**config.mk**
```make
export PLATFORM = asap7
export DESIGN_NAME = serial_priority_encoder
export DESIGN_NICKNAME = d
export VERILOG_FILES = /design/src/rtl/serial_priority_encoder.sv
export SDC_FILE = /design/constraint.sdc
export NUM_CORES = 1
export LEC_CHECK = 0
export BUFFER_PORTS_ARGS = -buffer_cell BUFx3_ASAP7_75t_R
export CELL_PAD_IN_SITES_DETAIL_PLACEMENT = 1
export CELL_PAD_IN_SITES_GLOBAL_PLACEMENT = 2
export CORE_MARGIN = 1
export CORE_UTILIZATION = 28
export CORNER = BC
export DETAILED_ROUTE_END_ITERATION = 6
export GPL_TIMING_DRIVEN = 0
export PLACE_DENSITY_LB_ADDON = 0.1
export SLEW_MARGIN = 0
export SYNTH_ARGS = -nofsm -noshare
export SYNTH_HDL_FRONTEND = slang
export SYNTH_SLANG_ARGS = --single-unit
```
**constraint.sdc**
```tcl
# times in ps, capacitances in fF
create_clock -name clk -period 135 [get_ports clk]
set_clock_uncertainty 5 [all_clocks]
set_input_delay 27 -clock clk [delete_from_list [all_inputs] [get_ports clk]]
set_output_delay 27 -clock clk [all_outputs]
set_load 3 [all_outputs]
```
**src/rtl/serial_priority_encoder.sv**
```systemverilog
// Serial priority encoder: captures a multi-hot request vector and emits the index of each set bit,
// lowest first, one per valid/ready handshake. Define SERIAL_PRIORITY_ENCODER_NONE_FLAG_EN to add the 'none' output.
module serial_priority_encoder #(
  parameter int unsigned N = 4,
  parameter int unsigned W = 2
) (
  input  logic         clk,
  input  logic         rst_n,
  input  logic         Enable,
  input  logic [N-1:0] req,
  input  logic         req_valid,
  output logic         req_ready,
  output logic [W-1:0] code,
  output logic         code_valid,
  input  logic         code_ready,
  output logic         code_last,
`ifdef SERIAL_PRIORITY_ENCODER_NONE_FLAG_EN
  output logic         none,
`endif
  output logic         busy
);

  typedef enum logic [0:0] {StIdle, StEmit} state_e;

  localparam logic [N-1:0] One = N'(1);

  state_e       state_q, state_d;
  logic [N-1:0] pending_q, pending_d;
  logic         single_bit;

`ifdef SERIAL_PRIORITY_ENCODER_NONE_FLAG_EN
  logic none_q, none_d;
`endif

  always_ff @(posedge clk or negedge rst_n) begin
    if (!rst_n) begin
      state_q   <= StIdle;
      pending_q <= '0;
`ifdef SERIAL_PRIORITY_ENCODER_NONE_FLAG_EN
      none_q    <= 1'b0;
`endif
    end else begin
      state_q   <= state_d;
      pending_q <= pending_d;
`ifdef SERIAL_PRIORITY_ENCODER_NONE_FLAG_EN
      none_q    <= none_d;
`endif
    end
  end

  always_comb begin
    state_d   = state_q;
    pending_d = pending_q;
    req_ready = 1'b0;
`ifdef SERIAL_PRIORITY_ENCODER_NONE_FLAG_EN
    none_d    = none_q;
`endif
    unique case (state_q)
      StIdle: begin
        req_ready = Enable;
        if (req_valid && Enable) begin
          if (req != '0) begin
            pending_d = req;
            state_d   = StEmit;
          end
`ifdef SERIAL_PRIORITY_ENCODER_NONE_FLAG_EN
          else begin
            none_d  = 1'b1;
            state_d = StEmit;
          end
`endif
        end
      end
      StEmit: begin
        if (code_ready) begin
          // x & (x - 1) clears the lowest set bit, i.e. the one just transferred
          pending_d = pending_q & (pending_q - One);
`ifdef SERIAL_PRIORITY_ENCODER_NONE_FLAG_EN
          none_d    = 1'b0;
`endif
          if (pending_d == '0) state_d = StIdle;
        end
      end
      default: state_d = StIdle;
    endcase
  end

  // Outputs depend only on registered state, never on req.
  always_comb begin
    code = '0;
    for (int i = int'(N) - 1; i >= 0; i--) begin
      if (pending_q[i]) code = W'(i);
    end
  end

  assign single_bit = (pending_q != '0) && ((pending_q & (pending_q - One)) == '0);
  assign code_valid = (state_q == StEmit);
  assign busy       = (state_q == StEmit);

`ifdef SERIAL_PRIORITY_ENCODER_NONE_FLAG_EN
  assign none      = code_valid && none_q;
  assign code_last = code_valid && (single_bit || none_q);
`else
  assign code_last = code_valid && single_bit;
`endif

endmodule

```
==> results of run 1 <==
flip-flops by register name (all words and copies together), names as in the netlist:
register / flops
pending_q: 4
busy: 1
worst max-delay path, delay by kind of cell, from the launching register on:
family,cells,cell delay [ps]
DFF,1,41
xor gates and xnor gates,1,19
AOI/OAI and AO/OA,2,39
buffers and inverters,2,30
cells in the final DEF, fill, tap and decap left out, types with 2 or more instances in the layout:
cell / instances
OA21x2: 4
BUFx2: 7
AO221x1: 3
BUFx3: 20
AND2x2: 2
AO21x1: 4
TIEHIx1: 5
INVx1: 4
OA211x2: 2
BUFx6f: 12
DFFASRHQNx1: 5
AOI211x1: 2
cells in the mapped netlist, types with 2 or more instances:
cell type,n
AO21x1,4
BUFx2,3
INVx1,5
AO221x1,3
OA211x2,2
DFFASRHQNx1,5
AND2x2,3
OA21x2,4
AOI211x1,2
metal layers:
layer | wire (microns) | track usage (%) | vias up
M7 | 0 | 0 | -
M6 | 0 | 0 | 0
M5 | 6 | 2.167 | 0
M4 | 12 | 2.021 | 6
M3 | 71 | 8.938 | 23
M2 | 66 | 10.82 | 302
M1 | - | - | 239
cell type report:
type                            count  area (sq um)  area share, %
Sequential cell                     5         1.895          16.99
Multi-Input combinational cell     30         3.689          33.07
Buffer                              5        0.6124          5.490
Tap cell                           34        0.9914          8.889
Timing Repair Buffer               30         3.106          27.84
Inverter                            6        0.3499          3.137
Tie cell                            5        0.2187          1.961
Clock buffer                        4        0.2916          2.614
per-stage QoR:
stage                     TNS [ps]  utilization (%)  instances
after floorplan             -15.00                -         51
after global routing        -295.4            51.72        119
final                       -244.6            51.72        119
after CTS                   -236.2            50.91        118
after global placement      -51.93            40.77         99
after detailed placement    -54.29            40.77         99
worst paths after layout:
| check | from | to | slack (ps) | depth (start not counted) |
|---|---|---|---|---|
| worst max-delay path | pending_q[0] | code_last | -52 | 5 |
| min in group clk | req[0] | pending_q[0] | 14 | 2 |
| worst max register to register | busy | pending_q[0] | -17 | 5 |
| worst min register to register | pending_q[3] | pending_q[3] | 64 | 3 |
| worst min-delay path | rst_n | pending_q[1] | 11 | 3 |
| max in group asynchronous | rst_n | pending_q[3] | 87 | 4 |
cells by family after synthesis:
kind of cell | after synthesis | synth area share (%)
compound gates | 19 | 36.78
xor+xnor | 1 | 2.529
fa+ha+maj | 1 | 2.069
buf+inv | 11 | 12.18
flops | 5 | 29.89
other cells | 1 | 0.6897
simple gates | 9 | 15.86
power by group through the flow:
| stage | sequential [mW] | clock (mW) | combinational (mW) |
|---|---|---|---|
| 6_report | 0.107 | 0.0603 | 0.643 |
| 5_1_grt | 0.109 | 0.0633 | 0.668 |
| 4_1_cts | 0.107 | 0.0612 | 0.626 |
| 3_5_place_dp | 0.112 | 0 | 0.449 |
| 3_3_place_gp | 0.111 | 0 | 0.449 |
| 2_1_floorplan | 0.109 | 0 | 0.354 |
what timing repair did:
item,CTS,global route
endpoints found under the hold margin,5,0
pin swaps,10,3
hold buffers,3,0
resized for setup,17,2
setup buffers,12,2
setup endpoints to repair,9,11
==> results.sh, run 1 <==
export IMPL_cts_sinks=5
export IMPL_synthDistinctLibCells=25
export IMPL_combPwrFrac_pct=79.3
export IMPL_fin_crit_sh_pct=138.7
export IMPL_tritoncts="done"
export IMPL_clkTransAtPathRegs_ps=8
export IMPL_post_route_min_period_ps=187.3
export IMPL_fmax_ghz=5.340
export IMPL_syn_avg_cell_area_sq_um=0.1349
export IMPL_wl_microns=156
export IMPL_grt_pass1_wl_microns=267
export IMPL_finalWorstSetupSlack_ps=-52.27
export IMPL_ios=15
export IMPL_clock_root_buffer="BUFx2"
export IMPL_crit_path_end_kind="output pin"
export IMPL_grt_pass1_vias=610
export IMPL_min_path_type="input port to async pin"
export IMPL_powerDensity_nw_per_um2=72650
export IMPL_synth_top_cell_by_area="DFFASRHQNx1"
export IMPL_worstMarginPinSlew_ps=25.21
export IMPL_synth_main_ff_cell="DFFASRHQNx1"
export IMPL_leakage_nw=6.543
export IMPL_whs_ps=11.00
export IMPL_vias=570
export IMPL_crit_fanout=6
export IMPL_path_cells="BUFx6f -> XOR2x2 -> OA211x2 -> OA21x2 -> BUFx6f"
export IMPL_nNetsFinal=95
export IMPL_area_growth_pct=75.87
export IMPL_rows=17
export IMPL_synth_seq_cells=5
export IMPL_drtAntennaViolNets=0
export IMPL_status="finished with violations"
export IMPL_nFillCells=163
export IMPL_critPathMaxStageDelay_ps=41
export IMPL_worst_ep_required_time_ps=103
export IMPL_die_height_microns=6.759
export IMPL_seqPwrFrac_pct=13.2
export IMPL_total_power_mw=0.8103
export IMPL_layout_drive_gt1_share_pct=67.06
export IMPL_crit_top_cell="BUFx6f"
export IMPL_drt_iter0_markers=19
export IMPL_yosysTopAreaCellShare_pct=29.89
export IMPL_swShare_pct=35.68
export IMPL_hold_viol_final=0
export IMPL_synth_warnings=1
export IMPL_grt_max_degree=8
export IMPL_rsz0062_at_grt="yes"
export IMPL_violations="negative setup slack"
export IMPL_clk_latency_ps=26
export IMPL_wl_per_cell_microns=1.311
export IMPL_clkPwrFrac_pct=7.4
export IMPL_dpl_instance_area_sq_um=8.792
export IMPL_yosysSeqAreaShare_pct=29.89
export IMPL_slew_viol_final=0
export IMPL_fin_area_sq_um=11.15
export IMPL_htree_levels=1
export IMPL_maxCapViolations=0
export IMPL_clockBufferDepth=2
export IMPL_preCtsSetupSlack_ps=-27.79
export IMPL_gp_congestion=0.5039
export IMPL_cp_slowest_cell="DFFASRHQNx1"
export IMPL_final_setup_viol_count=11
export IMPL_relSlewSlack_pct=92.12
export IMPL_numCtsBuffers=3
export IMPL_synthTopCellsByArea="DFFASRHQNx1 (30%), AO221x1 (6.9%), OA21x2 (6.4%), AO21x1 (5.5%), AOI211x1 (5.5%)"
export IMPL_drc=0
export IMPL_start_util_pct=29.41
export IMPL_syn_inst=47
export IMPL_hpwl_microns=114.1
export IMPL_cp_data_arrival_time_ps=155
export IMPL_p_sw_mw=0.2891
export IMPL_grt_overflow=0
export IMPL_grt_use_total_pct=4.866
export IMPL_die_area_sq_um=45.68
export IMPL_die_w_microns=6.759
export IMPL_diodes=0
export IMPL_coreArea_sq_um=21.56
export IMPL_p_int_mw=0.5212
export IMPL_async_reset_ff_share_pct=100.0
export IMPL_vdd_drop_max_mv=23.17
export IMPL_place_port_buffers=14
export IMPL_crit_type="flop to output pin"
export IMPL_synth_area_sq_um=6.342
export IMPL_viasPerCell=4.790
export IMPL_drtPass1Iterations=4
export IMPL_start_kind="flop"
No activity file was read; power rests on OpenSTA's default activity.
==> inputs of run 2 (changes only) <==
--- a/config.mk
+++ b/config.mk
@@ -8,6 +8,7 @@
 export BUFFER_PORTS_ARGS = -buffer_cell BUFx3_ASAP7_75t_R
 export CELL_PAD_IN_SITES_DETAIL_PLACEMENT = 1
 export CELL_PAD_IN_SITES_GLOBAL_PLACEMENT = 2
+export CORE_ASPECT_RATIO = 0.8
 export CORE_MARGIN = 1
 export CORE_UTILIZATION = 28
 export CORNER = BC
==> run 2 against run 1 <==
The run still ends with negative setup slack unresolved. Wire length fell by 3.2%. Sequential cell count did not move. Global-route usage grew 0.14 points. Clock power up 4.5%. Via count grew 3.2%. Utilization decreased by 0.30 points. Register-to-register slack hardly changed. Critical endpoint unchanged.
==> results.sh, run 2 (same netlist as run 1, synthesis figures left out) <==
export IMPL_status="finished with violations"
export IMPL_violations="negative setup slack"
export IMPL_fin_area_sq_um=11.02
export IMPL_p_int_mw=0.5323
export IMPL_placed_cells=95
export IMPL_total_power_mw=0.8245
export IMPL_whs_ps=12.07
export IMPL_largest_register_ff_count=4
export IMPL_most_common_layout_cells="BUFx3 (19), BUFx6f (13), BUFx2 (6)"
export IMPL_wl_m3_microns=71
export IMPL_start_util_pct=29.59
export IMPL_r2r_cells=6
export IMPL_final_setup_viol_count=11
export IMPL_wl_per_cell_microns=1.325
export IMPL_wl_microns=151
export IMPL_clockBufferDepth=2
export IMPL_drc=0
export IMPL_leakage_nw=6.443
export IMPL_grt_pass1_wl_microns=264
export IMPL_preCtsSetupSlack_ps=-27.79
export IMPL_clkTransAtPathRegs_ps=9
export IMPL_top_register="pending_q"
export IMPL_tritoncts="done"
export IMPL_swShare_pct=35.45
export IMPL_die_area_sq_um=45.81
export IMPL_start_kind="flop"
export IMPL_clk_latency_ps=27
export IMPL_finalNonFillerCells=114
export IMPL_r2r_start="busy"
export IMPL_cp_data_arrival_time_ps=156
export IMPL_diodes=0
export IMPL_wl_m4_microns=14
export IMPL_grt_pass1_vias=586
export IMPL_seqPwrFrac_pct=13.3
export IMPL_crit_fanout=5
export IMPL_htree_levels=1
export IMPL_numCtsBuffers=3
export IMPL_rows=15
export IMPL_crit_path_end_kind="output pin"
export IMPL_viasPerCell=5.158
export IMPL_drtAntennaViolNets=0
export IMPL_fin_crit_sh_pct=139.0
export IMPL_dpl_instance_area_sq_um=8.675
export IMPL_die_w_microns=7.321
export IMPL_powerDensity_nw_per_um2=74800
export IMPL_die_height_microns=6.257
export IMPL_rrSetupSlack_ps=-18
export IMPL_worstMarginPinSlew_ps=33.56
export IMPL_place_port_buffers=14
export IMPL_crit_type="flop to output pin"
export IMPL_clkPwrFrac_pct=7.6
export IMPL_fin_tns_setup_ps=-258.5
export IMPL_clock_root_buffer="BUFx2"
export IMPL_layout_drive_gt1_share_pct=66.67
export IMPL_reg2reg_to="pending_q[3]"
export IMPL_cts_sinks=5
export IMPL_rsz0062_at_grt="yes"
export IMPL_drtPass1Iterations=4
export IMPL_vdd_drop_max_mv=21.90
export IMPL_wl_m2_microns=54
export IMPL_finalWorstSetupSlack_ps=-52.63
export IMPL_relSlewSlack_pct=89.51
export IMPL_p_sw_mw=0.2923
export IMPL_combPwrFrac_pct=79.0
export IMPL_gp_congestion=0.4707
export IMPL_hpwl_microns=108.8
export IMPL_final_util_pct=51.43
export IMPL_slew_viol_final=0
export IMPL_fmax_ghz=5.330
export IMPL_worst_ep_required_time_ps=103
export IMPL_hold_viol_final=0
export IMPL_area_growth_pct=73.80
export IMPL_post_route_min_period_ps=187.6
export IMPL_final_common_cell="BUFx3"
export IMPL_drt_iter0_markers=7
export IMPL_grt_max_degree=7
export IMPL_vias=588
export IMPL_nNetsFinal=94
export IMPL_min_path_type="input port to async pin"
export IMPL_maxCapViolations=0
export IMPL_grt_overflow=0
export IMPL_ios=15
export IMPL_grt_use_total_pct=5.007
export IMPL_coreArea_sq_um=21.43
run 2: worst max-delay path by stage:
stage,startpoint,end,cells past startpoint
after floorplan,pending_q[0],code_last,4
after detailed placement,pending_q[0],code_last,5
after CTS,pending_q[0],code_last,5
after global placement,pending_q[0],code_last,5
after global routing,pending_q[0],code_last,5
final,pending_q[0],code_last,5
run 2: power groups by stage:
stage / Clock, mW / Combinational (mW) / Sequential [mW]
4_1_cts: 0.0629 / 0.584 / 0.110
3_5_place_dp: 0 / 0.446 / 0.111
6_report: 0.0630 / 0.651 / 0.110
2_1_floorplan: 0 / 0.354 / 0.109
3_3_place_gp: 0 / 0.447 / 0.112
5_1_grt: 0.0671 / 0.676 / 0.112
run 2: critical path: stages, from the launching register on:
cell,delay [ps]
DFFASRHQNx1,41
BUFx6f,17
XOR2x2,18
OA211x2,21
OA21x2,18
BUFx6f,13
run 2: final cells by class:
cell class | count | area, sq um
fillers | 151 | 10.41
repair buffers | 29 | 3.091
plain buffers | 5 | 0.6124
clock buffers | 4 | 0.2916
tie cells | 5 | 0.2187
multi-input cells | 30 | 3.689
inverters | 6 | 0.3499
well taps | 30 | 0.8748
flip-flops and latches | 5 | 1.895
run 2: repair_timing:
action / CTS / global route
setup buffers: 10 / 3
gates resized for setup: 13 / 8
hold buffers: 2 / 0
hold endpoints to repair: 5 / 0
setup endpoints to repair: 9 / 11
pin swaps: 9 / 2
run 2: routing by layer:
metal	global-route usage, %	up-vias	share of wire (%)
M6	0	0	0
M3	8.886	24	47
M1	-	237	-
M5	3.317	0	6.6
M7	0	-	0
M2	9.633	316	36
M4	3.122	11	9.3
==> inputs of run 3 (changes only) <==
--- a/config.mk
+++ b/config.mk
@@ -15,6 +15,7 @@
 export DETAILED_ROUTE_END_ITERATION = 6
 export GPL_TIMING_DRIVEN = 0
 export PLACE_DENSITY_LB_ADDON = 0.1
+export SETUP_SLACK_MARGIN = 20.0
 export SLEW_MARGIN = 0
 export SYNTH_ARGS = -nofsm -noshare
 export SYNTH_HDL_FRONTEND = slang
==> run 3 against run 2 <==
The flow still finishes with violations (negative setup slack). Sequential share of layout area decreased by 0.57 points. Hold slack improved by 0.12 ps. Utilization increased by 1.8 points. Sequential power about the same. First-iteration DRC count increased to 4.7 times the previous value. Critical path depth unchanged. Global-route usage increased by 0.14 points. Die area unchanged. Final cell count increased by 0.88%. Wire length increased by 13%. Sequential cell count unchanged. Largest cell class unchanged.
==> results.sh, run 3 (same netlist as run 1, synthesis figures left out) <==
export IMPL_grt_util_m4_pct=3.122
export IMPL_clock_root_buffer="BUFx2"
export IMPL_fmax_ghz=5.306
export IMPL_placed_cells=95
export IMPL_r2r_cells=5
export IMPL_start_util_pct=29.59
export IMPL_status="finished with violations"
export IMPL_grt_max_degree=6
export IMPL_clk_latency_ps=26
export IMPL_vias=594
export IMPL_top_register="pending_q"
export IMPL_grt_use_total_pct=5.142
export IMPL_fin_crit_sh_pct=139.6
export IMPL_place_port_buffers=14
export IMPL_cts_sinks=5
export IMPL_grt_overflow=0
export IMPL_post_route_min_period_ps=188.5
export IMPL_final_setup_viol_count=11
export IMPL_final_common_cell="BUFx3"
export IMPL_worstMarginPinSlew_ps=33.97
export IMPL_ios=15
export IMPL_clkTransAtPathRegs_ps=9
export IMPL_wl_per_cell_microns=1.478
export IMPL_layout_drive_gt1_share_pct=68.24
export IMPL_maxCapViolations=0
export IMPL_nFillCells=165
export IMPL_min_path_type="input port to async pin"
export IMPL_viasPerCell=5.165
export IMPL_r2r_start="busy"
export IMPL_wl_microns=170
export IMPL_rsz0062_at_grt="yes"
export IMPL_tritoncts="done"
export IMPL_grt_busiest_layer="M2"
export IMPL_die_height_microns=6.257
export IMPL_crit_path_end_kind="output pin"
export IMPL_most_common_layout_cells="BUFx3 (16), BUFx6f (15), BUFx2 (6)"
export IMPL_nNetsFinal=95
export IMPL_numCtsBuffers=3
export IMPL_start_kind="flop"
export IMPL_final_util_pct=53.20
export IMPL_hold_viol_final=0
export IMPL_relSlewSlack_pct=89.38
export IMPL_htree_levels=1
export IMPL_hpwl_microns=114.5
export IMPL_diodes=0
export IMPL_rrSetupSlack_ps=-19
export IMPL_clockBufferDepth=2
export IMPL_worst_ep_required_time_ps=103
export IMPL_reg2reg_to="pending_q[0]"
export IMPL_wl_m4_microns=14
export IMPL_gr_usage_m2_pct=10.58
export IMPL_violations="negative setup slack"
export IMPL_finalNonFillerCells=115
export IMPL_leakage_nw=6.744
export IMPL_finalWorstSetupSlack_ps=-53.46
export IMPL_die_area_sq_um=45.81
export IMPL_wl_m3_microns=82
export IMPL_wl_m2_microns=66
export IMPL_gp_congestion=0.4904
export IMPL_whs_ps=12.19
export IMPL_drtAntennaViolNets=0
export IMPL_cp_data_arrival_time_ps=156
export IMPL_area_growth_pct=79.78
export IMPL_drt_iter0_markers=33
export IMPL_grt_pass1_wl_microns=276
export IMPL_powerDensity_nw_per_um2=76230
export IMPL_slew_viol_final=0
export IMPL_grtUsagem3_pct=9.714
export IMPL_rows=15
export IMPL_coreArea_sq_um=21.43
export IMPL_grt_pass1_vias=621
export IMPL_drtPass1Iterations=4
export IMPL_drc=0
export IMPL_crit_fanout=5
export IMPL_crit_type="flop to output pin"
export IMPL_vdd_drop_max_mv=23.47
export IMPL_largest_register_ff_count=4
export IMPL_die_w_microns=7.321
-- run 3: changes by cell type in the layout (fill, tap and decap cells not counted), sizes merged --
| cell | previous run | this run |
|---|---|---|
| BUF | 38 | 39 |
-- run 3: how the worst max path moves through the flow --
stage	from	end	slack, ps	cells past startpoint
floorplan	pending_q[0]	code_last	-14	4
global placement	pending_q[2]	code_last	-27	5
detailed placement	pending_q[2]	code_last	-28	5
CTS	pending_q[1]	code_last	-53	5
global route	pending_q[1]	code_last	-59	5
finish	pending_q[1]	code_last	-53	5
-- run 3: power by group --
group / total [mW] / switching, mW / leakage (nW) / internal [mW]
clock network: 0.0626 / 0.0238 / 0.174 / 0.0388
registers: 0.111 / 0.0168 / 0.578 / 0.0946
logic: 0.695 / 0.263 / 5.99 / 0.432
-- run 3: area by class of cell --
type / count / area (sq um) / share of cell area (%)
Clock buffer: 4 / 0.2916 / 2.558
Tie cell: 5 / 0.2187 / 1.918
Sequential cell: 5 / 1.895 / 16.62
Inverter: 6 / 0.3499 / 3.069
Timing Repair Buffer: 30 / 3.295 / 28.90
Buffer: 5 / 0.6707 / 5.882
Multi-Input combinational cell: 30 / 3.805 / 33.38
Tap cell: 30 / 0.8748 / 7.673
-- run 3: repair_timing --
action,CTS,global route
endpoints found under the hold margin,5,0
gates resized for setup,11,9
hold buffers,2,0
setup buffers,9,5
pin swaps,2,2
gates cloned,0,0
endpoints found under the setup margin,11,11
-- run 3: layer usage --
metal	part of all wire (%)	vias up
M2	39	316
M6	0	0
M4	8.2	8
M3	48	31
M5	3.5	0
M1	-	239
M7	0	-
-- run 3: through the flow --
| stage | worst slack [ps] | total power [mW] | area [sq um] | TNS, ps |
|---|---|---|---|---|
| after floorplan | -13.85 | 0.4853 | 6.794 | -16.43 |
| final | -53.46 | 0.8691 | 11.40 | -265.6 |
| after CTS | -53.13 | 0.7785 | 10.59 | -223.6 |
| after global routing | -58.79 | 0.9001 | 11.40 | -307.7 |
| after detailed placement | -27.59 | 0.5821 | 8.894 | -57.50 |
| after global placement | -27.46 | 0.5807 | 8.894 | -55.64 |
-- run 3: worst max-delay path, cell delays in order (launching register included) --
cell and delay (ps):
DFFASRHQNx1 42, BUFx6f 17, AO21x1 15, OA211x2 24, OA21x2 18, BUFx6f 13
